===== src/rtl/calculator_seq_if.sv =====
`default_nettype none
`timescale 1ns/1ps
// ============================================================================
// Module   : calculator_seq_if
// Purpose  : Request/response bundle for the sequential calculator. The
//            master issues operands and consumes results; the slave is the
//            calculator itself.
// Revision : 1.0 - initial release
// ============================================================================
interface calculator_seq_if #(
  parameter int NB = 48
);
  logic          in_valid;
  logic          in_ready;
  logic [NB-1:0] a;
  logic [NB-1:0] b;
  logic [2:0]    operand;
  logic          out_valid;
  logic          out_ready;
  logic [NB-1:0] result;
  logic          ovf;
  logic          dz;
  logic          err;

  modport master (
    output in_valid, a, b, operand, out_ready,
    input  in_ready, out_valid, result, ovf, dz, err
  );

  modport slave (
    input  in_valid, a, b, operand, out_ready,
    output in_ready, out_valid, result, ovf, dz, err
  );
endinterface
`default_nettype wire


===== src/rtl/calculator_seq.sv =====
`default_nettype none
`timescale 1ns/1ps
// ============================================================================
// Module   : calculator_seq
// Purpose  : Signed NB-bit calculator. add/sub/illegal complete in one cycle;
//            mul (shift-add) and div/mod (restoring division) iterate over
//            NB cycles on operand magnitudes, then apply sign correction.
// Revision : 1.0 - initial release
// ============================================================================
module calculator_seq #(
  parameter int NB = 48
) (
  input  logic             clk,
  input  logic             rst,
  calculator_seq_if.slave  bus
);

  localparam int          CW     = $clog2(NB);
  localparam logic [2:0]  OP_ADD = 3'd0;
  localparam logic [2:0]  OP_SUB = 3'd1;
  localparam logic [2:0]  OP_MUL = 3'd2;
  localparam logic [2:0]  OP_DIV = 3'd3;
  localparam logic [2:0]  OP_MOD = 3'd4;

  typedef enum logic [1:0] {
    IDLE = 2'd0,
    CALC = 2'd1,
    DONE = 2'd2
  } state_t;

  state_t          state_q;
  logic            in_ready_q;
  logic            out_valid_q;
  logic [NB-1:0]   result_q;
  logic            ovf_q;
  logic            dz_q;
  logic            err_q;

  // Captured request context for the iterative engine
  logic [2:0]      op_q;
  logic            sign_q;    // sign of quotient / product
  logic            sa_q;      // sign of a (remainder follows it)
  logic            bz_q;      // divisor was zero
  logic [CW-1:0]   cnt_q;

  // Engine datapath: z_q is the multiplier (mul) or the dividend/quotient (div)
  logic [2*NB-1:0] prod_q;
  logic [2*NB-1:0] mcand_q;
  logic [NB-1:0]   z_q;
  logic [NB-1:0]   rem_q;
  logic [NB-1:0]   magb_q;

  // Single-cycle operations and operand magnitudes
  logic [NB-1:0]   mag_a, mag_b, add_res, sub_res;
  logic            add_ovf, sub_ovf;
  assign mag_a   = bus.a[NB-1] ? -bus.a : bus.a;
  assign mag_b   = bus.b[NB-1] ? -bus.b : bus.b;
  assign add_res = bus.a + bus.b;
  assign sub_res = bus.a - bus.b;
  assign add_ovf = (bus.a[NB-1] == bus.b[NB-1]) && (add_res[NB-1] != bus.a[NB-1]);
  assign sub_ovf = (bus.a[NB-1] != bus.b[NB-1]) && (sub_res[NB-1] != bus.a[NB-1]);

  // One shift-add multiply step
  logic [2*NB-1:0] prod_d, mcand_d;
  logic [NB-1:0]   mpl_d;
  assign prod_d  = z_q[0] ? (prod_q + mcand_q) : prod_q;
  assign mcand_d = {mcand_q[2*NB-2:0], 1'b0};
  assign mpl_d   = {1'b0, z_q[NB-1:1]};

  // One restoring-division step; the partial remainder always stays below
  // 2*|b| <= 2^NB, so NB bits hold it after the trial subtraction.
  logic [NB:0]     shift;
  logic            ge;
  logic [NB-1:0]   trial, rem_d, quo_d;
  assign shift = {rem_q, z_q[NB-1]};
  assign ge    = (shift >= {1'b0, magb_q});
  assign trial = shift[NB-1:0] - magb_q;
  assign rem_d = ge ? trial : shift[NB-1:0];
  assign quo_d = {z_q[NB-2:0], ge};

  // Sign correction applied on the final step
  logic [2*NB-1:0] prod_s;
  logic [NB-1:0]   quo_s, rem_s;
  logic            mul_ovf, div_ovf;
  assign prod_s  = sign_q ? -prod_d : prod_d;
  assign mul_ovf = (|prod_s[2*NB-1:NB-1]) && !(&prod_s[2*NB-1:NB-1]);
  assign quo_s   = sign_q ? -quo_d : quo_d;
  // A positive quotient with the top bit set is only reachable as MIN / -1
  assign div_ovf = !sign_q && quo_d[NB-1];
  assign rem_s   = sa_q ? -rem_d : rem_d;

  // Control FSM, engine iteration and registered outputs
  always_ff @(posedge clk or posedge rst) begin
    if (rst) begin
      state_q     <= IDLE;
      in_ready_q  <= 1'b1;
      out_valid_q <= 1'b0;
      result_q    <= '0;
      ovf_q       <= 1'b0;
      dz_q        <= 1'b0;
      err_q       <= 1'b0;
      op_q        <= OP_ADD;
      sign_q      <= 1'b0;
      sa_q        <= 1'b0;
      bz_q        <= 1'b0;
      cnt_q       <= '0;
      prod_q      <= '0;
      mcand_q     <= '0;
      z_q         <= '0;
      rem_q       <= '0;
      magb_q      <= '0;
    end else begin
      case (state_q)
        IDLE: begin
          if (bus.in_valid) begin
            in_ready_q <= 1'b0;
            op_q       <= bus.operand;
            sign_q     <= bus.a[NB-1] ^ bus.b[NB-1];
            sa_q       <= bus.a[NB-1];
            bz_q       <= (bus.b == '0);
            cnt_q      <= '0;
            ovf_q      <= 1'b0;
            dz_q       <= 1'b0;
            err_q      <= 1'b0;
            case (bus.operand)
              OP_ADD: begin
                result_q    <= add_res;
                ovf_q       <= add_ovf;
                out_valid_q <= 1'b1;
                state_q     <= DONE;
              end
              OP_SUB: begin
                result_q    <= sub_res;
                ovf_q       <= sub_ovf;
                out_valid_q <= 1'b1;
                state_q     <= DONE;
              end
              OP_MUL: begin
                prod_q  <= '0;
                mcand_q <= {{NB{1'b0}}, mag_a};
                z_q     <= mag_b;
                state_q <= CALC;
              end
              OP_DIV, OP_MOD: begin
                rem_q   <= '0;
                z_q     <= mag_a;
                magb_q  <= mag_b;
                state_q <= CALC;
              end
              default: begin
                result_q    <= '0;
                err_q       <= 1'b1;
                out_valid_q <= 1'b1;
                state_q     <= DONE;
              end
            endcase
          end
        end

        CALC: begin
          cnt_q <= cnt_q + CW'(1);
          if (op_q == OP_MUL) begin
            prod_q  <= prod_d;
            mcand_q <= mcand_d;
            z_q     <= mpl_d;
          end else begin
            rem_q <= rem_d;
            z_q   <= quo_d;
          end
          if (cnt_q == CW'(NB-1)) begin
            state_q     <= DONE;
            out_valid_q <= 1'b1;
            if (op_q == OP_MUL) begin
              result_q <= prod_s[NB-1:0];
              ovf_q    <= mul_ovf;
            end else if (bz_q) begin
              result_q <= '0;
              dz_q     <= 1'b1;
            end else if (op_q == OP_DIV) begin
              result_q <= quo_s;
              ovf_q    <= div_ovf;
            end else begin
              result_q <= rem_s;
            end
          end
        end

        DONE: begin
          if (bus.out_ready) begin
            state_q     <= IDLE;
            out_valid_q <= 1'b0;
            in_ready_q  <= 1'b1;
          end
        end

        default: begin
          state_q     <= IDLE;
          out_valid_q <= 1'b0;
          in_ready_q  <= 1'b1;
        end
      endcase
    end
  end

  assign bus.in_ready  = in_ready_q;
  assign bus.out_valid = out_valid_q;
  assign bus.result    = result_q;
  assign bus.ovf       = ovf_q;
  assign bus.dz        = dz_q;
  assign bus.err       = err_q;

endmodule
`default_nettype wire


===== src/flat_wrapper.sv =====
// flat-port wrapper written by rule: the top's interface ports become plain ports
module calculator_seq_flat 
#(
  parameter int NB = 48
)
  (clk, rst, bus_in_valid, bus_a, bus_b, bus_operand, bus_out_ready, bus_in_ready, bus_out_valid, bus_result, bus_ovf, bus_dz, bus_err);
  calculator_seq_if #(.NB(NB)) bus_i ();
  input  logic clk;
  input  logic rst;
  input wire logic [$bits(bus_i.in_valid)-1:0] bus_in_valid;
  input wire logic [$bits(bus_i.a)-1:0] bus_a;
  input wire logic [$bits(bus_i.b)-1:0] bus_b;
  input wire logic [$bits(bus_i.operand)-1:0] bus_operand;
  input wire logic [$bits(bus_i.out_ready)-1:0] bus_out_ready;
  output wire logic [$bits(bus_i.in_ready)-1:0] bus_in_ready;
  output wire logic [$bits(bus_i.out_valid)-1:0] bus_out_valid;
  output wire logic [$bits(bus_i.result)-1:0] bus_result;
  output wire logic [$bits(bus_i.ovf)-1:0] bus_ovf;
  output wire logic [$bits(bus_i.dz)-1:0] bus_dz;
  output wire logic [$bits(bus_i.err)-1:0] bus_err;
  assign bus_i.in_valid = bus_in_valid;
  assign bus_i.a = bus_a;
  assign bus_i.b = bus_b;
  assign bus_i.operand = bus_operand;
  assign bus_i.out_ready = bus_out_ready;
  assign bus_in_ready = bus_i.in_ready;
  assign bus_out_valid = bus_i.out_valid;
  assign bus_result = bus_i.result;
  assign bus_ovf = bus_i.ovf;
  assign bus_dz = bus_i.dz;
  assign bus_err = bus_i.err;
  calculator_seq #(.NB(NB)) u_core (.clk(clk), .rst(rst), .bus(bus_i));
endmodule

===== config.mk =====
export PLATFORM = asap7
export DESIGN_NAME = calculator_seq_flat
export DESIGN_NICKNAME = d
export VERILOG_FILES = /design/src/rtl/calculator_seq_if.sv /design/src/rtl/calculator_seq.sv /design/src/flat_wrapper.sv
export SDC_FILE = /design/constraint.sdc
export NUM_CORES = 2
export LEC_CHECK = 0
export ABC_AREA = 1
export ABC_CLOCK_PERIOD_IN_PS = 3410
export BUFFER_PORTS_ARGS = -buffer_cell BUFx4_ASAP7_75t_R
export CORE_MARGIN = 1
export CORE_UTILIZATION = 55
export CORNER = BC
export CTS_CLUSTER_DIAMETER = 15
export CTS_CLUSTER_SIZE = 24
export DETAILED_ROUTE_END_ITERATION = 7
export PLACE_DENSITY = 0.74
export SYNTH_ARGS = -nofsm -noshare
export SYNTH_HDL_FRONTEND = slang
export SYNTH_SLANG_ARGS = --single-unit

===== constraint.sdc =====
# times in ps, capacitances in fF
create_clock -name clk -period 3410 [get_ports clk]
set_input_delay 682 -clock clk [delete_from_list [all_inputs] [get_ports clk]]
set_output_delay 682 -clock clk [all_outputs]
set_load 2 [all_outputs]

==> flow_metrics.py <==
metrics = {
    "outcome": {
        "outcome": "finished with violations",
        "failing_checks": "max-slew violations",
    },
    "cells_and_area": {
        "register_area_sq_um": 153,
        "fill_cells": 7805,
        "n_antenna_cell": 0,
        "post-route-cell-area_sq_um": 827,
        "layout-area-overhead-vs-synth_pct": 4.24,
        "finalNetCount": 7346,
        "final_cells": 7600,
        "drive_above_1_share_pct": 22.3,
        "multi_input_comb_area_sq_um": 572,
    },
    "critical_path": {
        "cp_required_ps": 3471,
        "rr_endpoint": "u_core.bus.result[36]",
        "reg2regPathDepth": 28,
        "endpoint_arrival_time_on_the_critical_path_ps": 1157,
        "critPathKind": "input port to register",
        "cp-start-kind": "input port",
        "regToRegSetupSlack_ps": 2705,
        "cp-end-kind": "register",
        "path_max_fanout": 58,
        "rr_startpoint": "u_core.z_q[47]",
    },
    "place": {
        "gp_congestion": 0.677,
        "place.port_buffers": 155,
        "dpl_cell_area_sq_um": 816,
        "place.detailed.hpwl_microns": 19200,
        "placedCellCount": 7561,
    },
    "flow_run": {
        "maxCapViolations": 0,
    },
    "sta": {
        "report.final.setup_viol": 0,
        "setup-tns-final_ps": 0,
        "rsz0062_at_grt": "false",
        "timing.slew.headroom_pct": -13.8,
        "max_frequency_mhz": 913,
        "layout_worst_path_cycle_share_pct": 32.1,
        "timing.clock.skew_ps": 13.5,
        "worst_pin_slew_ps": 364,
        "final-hold-violation-count": 0,
        "worst_hold_slack_ps": 39.1,
        "timing.final.max_slew_violations": 31,
        "final.min_clock_period_ps": 1096,
    },
    "floorplanning": {
        "die_height_microns": 40.0,
        "io-pin-count": 156,
        "start_util_pct": 55.3,
        "die_w_microns": 40.0,
        "core_area_sq_um": 1430,
        "die_area_sq_um": 1600,
        "num_rows": 140,
    },
    "yosys": {
        "synth_flop_cell": "DFFASRHQNx1",
        "synth_top_area_share_pct": 19.3,
        "post_synth_fa_ha_maj_area_fraction_pct": 1.06,
        "synth.yosys.seq_area_share_pct": 19.3,
        "average_instance_area_after_synthesis_sq_um": 0.115,
        "synth_area_leader_cell": "DFFASRHQNx1",
        "synthXorXnorAreaFrac_pct": 11.8,
        "syn_area_sq_um": 793,
        "synth_seq_cells": 403,
        "synth.most_common_cell": "INVx1",
        "fraction_of_the_mapped_netlist_area_in_simple_logic_gates_pct": 28.5,
        "synth-compound-area-share_pct": 30.8,
        "ys_types": 49,
        "yosys_warnings": 1,
        "synth.area.top_cells": "DFFASRHQNx1, NOR2x1, XOR2x2",
        "ys_async_sr_fraction_pct": 100,
        "synth_comb_area_leader": "compound AO/OA/AOI/OAI gates",
        "syn-instance-count": 6917,
        "synthTopCellsByCount": "INVx1, NOR2x1, AO21x1",
    },
    "pwr": {
        "power_density_over_cell_area_nw_per_um2": 1360,
        "fin_total_pwr_mw": 1.12,
        "power.ir.vdd_worst_mv": 0.827,
        "leakage_power_nw": 528,
    },
    "min_path": {
        "holdPathEnd": "u_core.bus.result[10]",
        "worst_hold_path_type": "register to register",
        "hold_path_depth": 1,
        "hp-start": "u_core.bus.result[10]",
    },
    "routing": {
        "route.vias.total": 63752,
        "drt-vias-per-instance": 8.39,
        "drtIter0Drc": 1277,
        "routed_wirelength_microns": 23500,
        "drcViolationCount": 0,
        "detailedRoute.firstPassIterationCount": 5,
        "drtAntennaViolNets": 0,
        "routedWlPerCell_microns": 3.10,
    },
    "global_route": {
        "first_global_vias": 55172,
        "gr-usage-all-layers_pct": 17.0,
        "grt_start_max_net_pins": 118,
        "grt.overflow.total": 0,
        "grt_first_pass_wirelength_microns": 33600,
    },
    "clocking": {
        "cts-buffers-inserted": 23,
        "cts.clk_slew.worst_paths_ps": 14,
        "clock_sinks": 403,
        "tritoncts": "done",
        "clock_path_buffers": 3,
        "cts_root_buffer": "BUFx8",
        "insertion_delay_ps": 83,
        "number_of_buffers_inserted_to_repair_setup_after_cts": 0,
        "ctsHtreeMaxLevel": 1,
        "ctsHoldBuffers": 0,
        "cts-resized-gates": 0,
    },
}
-- how the worst max path moves through the flow --
stage	startpoint	end	slack, ps
after floorplan	rst	u_core.bus.in_ready	1690
after CTS	bus_in_valid	u_core.mcand_q[31]	2357
after global placement	bus_b[4]	u_core.z_q[43]	2282
final	bus_in_valid	u_core.mcand_q[31]	2314
after global routing	bus_in_valid	u_core.mcand_q[31]	2320
after detailed placement	bus_in_valid	u_core.mcand_q[31]	2279
-- flip-flops by register name, summed over array words and instances (netlist names), 2 cells and up --
signal and count:
u_core.mcand_q 96, u_core.prod_q 96, u_core.bus.result 48, u_core.magb_q 48, u_core.rem_q 48, u_core.z_q 48
u_core.cnt_q 6, u_core.op_q 3, u_core.state_q 2
-- cells in the final DEF, fill, tap and decap left out, types with 146 or more instances in the layout --
| cell type | instances |
|---|---|
| AOI21x1 | 430 |
| NAND2x1 | 643 |
| AND2x2 | 461 |
| OAI21x1 | 497 |
| AO22x1 | 146 |
| AO21x1 | 694 |
| TIEHIx1 | 403 |
| BUFx4 | 155 |
| XOR2x2 | 393 |
| INVx1 | 950 |
| NOR2x1 | 915 |
| XNOR2x2 | 170 |
| DFFASRHQNx1 | 403 |
-- routing by layer --
metal / global-route usage, % / wire length [microns]
M2: 37.5 / 7300
M6: 0.0724 / 34
M7: 0.172 / 37
M4: 5.26 / 3580
M5: 6.35 / 1450
M3: 34.0 / 11100
-- logic make-up after synthesis --
group	count (synthesis)
xor gates and xnor gates	581
DFF	403
AOI/OAI and AO/OA	2180
other	1
adders and majority gates	62
buffers and inverters	1281
and+or+nand+nor	2409
-- worst max-delay path: stages --
cell and delay [ps]:
BUFx4 15, AND3x1 53, INVx1 41, OR4x1 41, AND2x2 47, INVx3 74
BUFx6f 49, OA21x2 29, OA21x2 16, AO21x1 12
-- cell type report --
type	instances	share of cell area (%)
clock inverter	9	0.250
clock buffer	26	0.878
multi-input combinational	5232	69.2
timing repair buffer	192	2.49
inverter	984	5.29
tie	403	2.13
tap	351	1.24
sequential	403	18.5
-- report_power, final --
part	internal [mW]	switching, mW
clock	0.0633	0.0729
sequential	0.162	0.0258
combinational	0.327	0.471
total	0.552	0.570
-- metrics by stage --
stage	worst slack, ps	util, %
after floorplan	1690	-
after global placement	2282	56.9
after detailed placement	2279	56.9
after CTS	2357	57.6
after global routing	2320	57.7
final	2314	57.7
(Power assumes the default switching activity.)
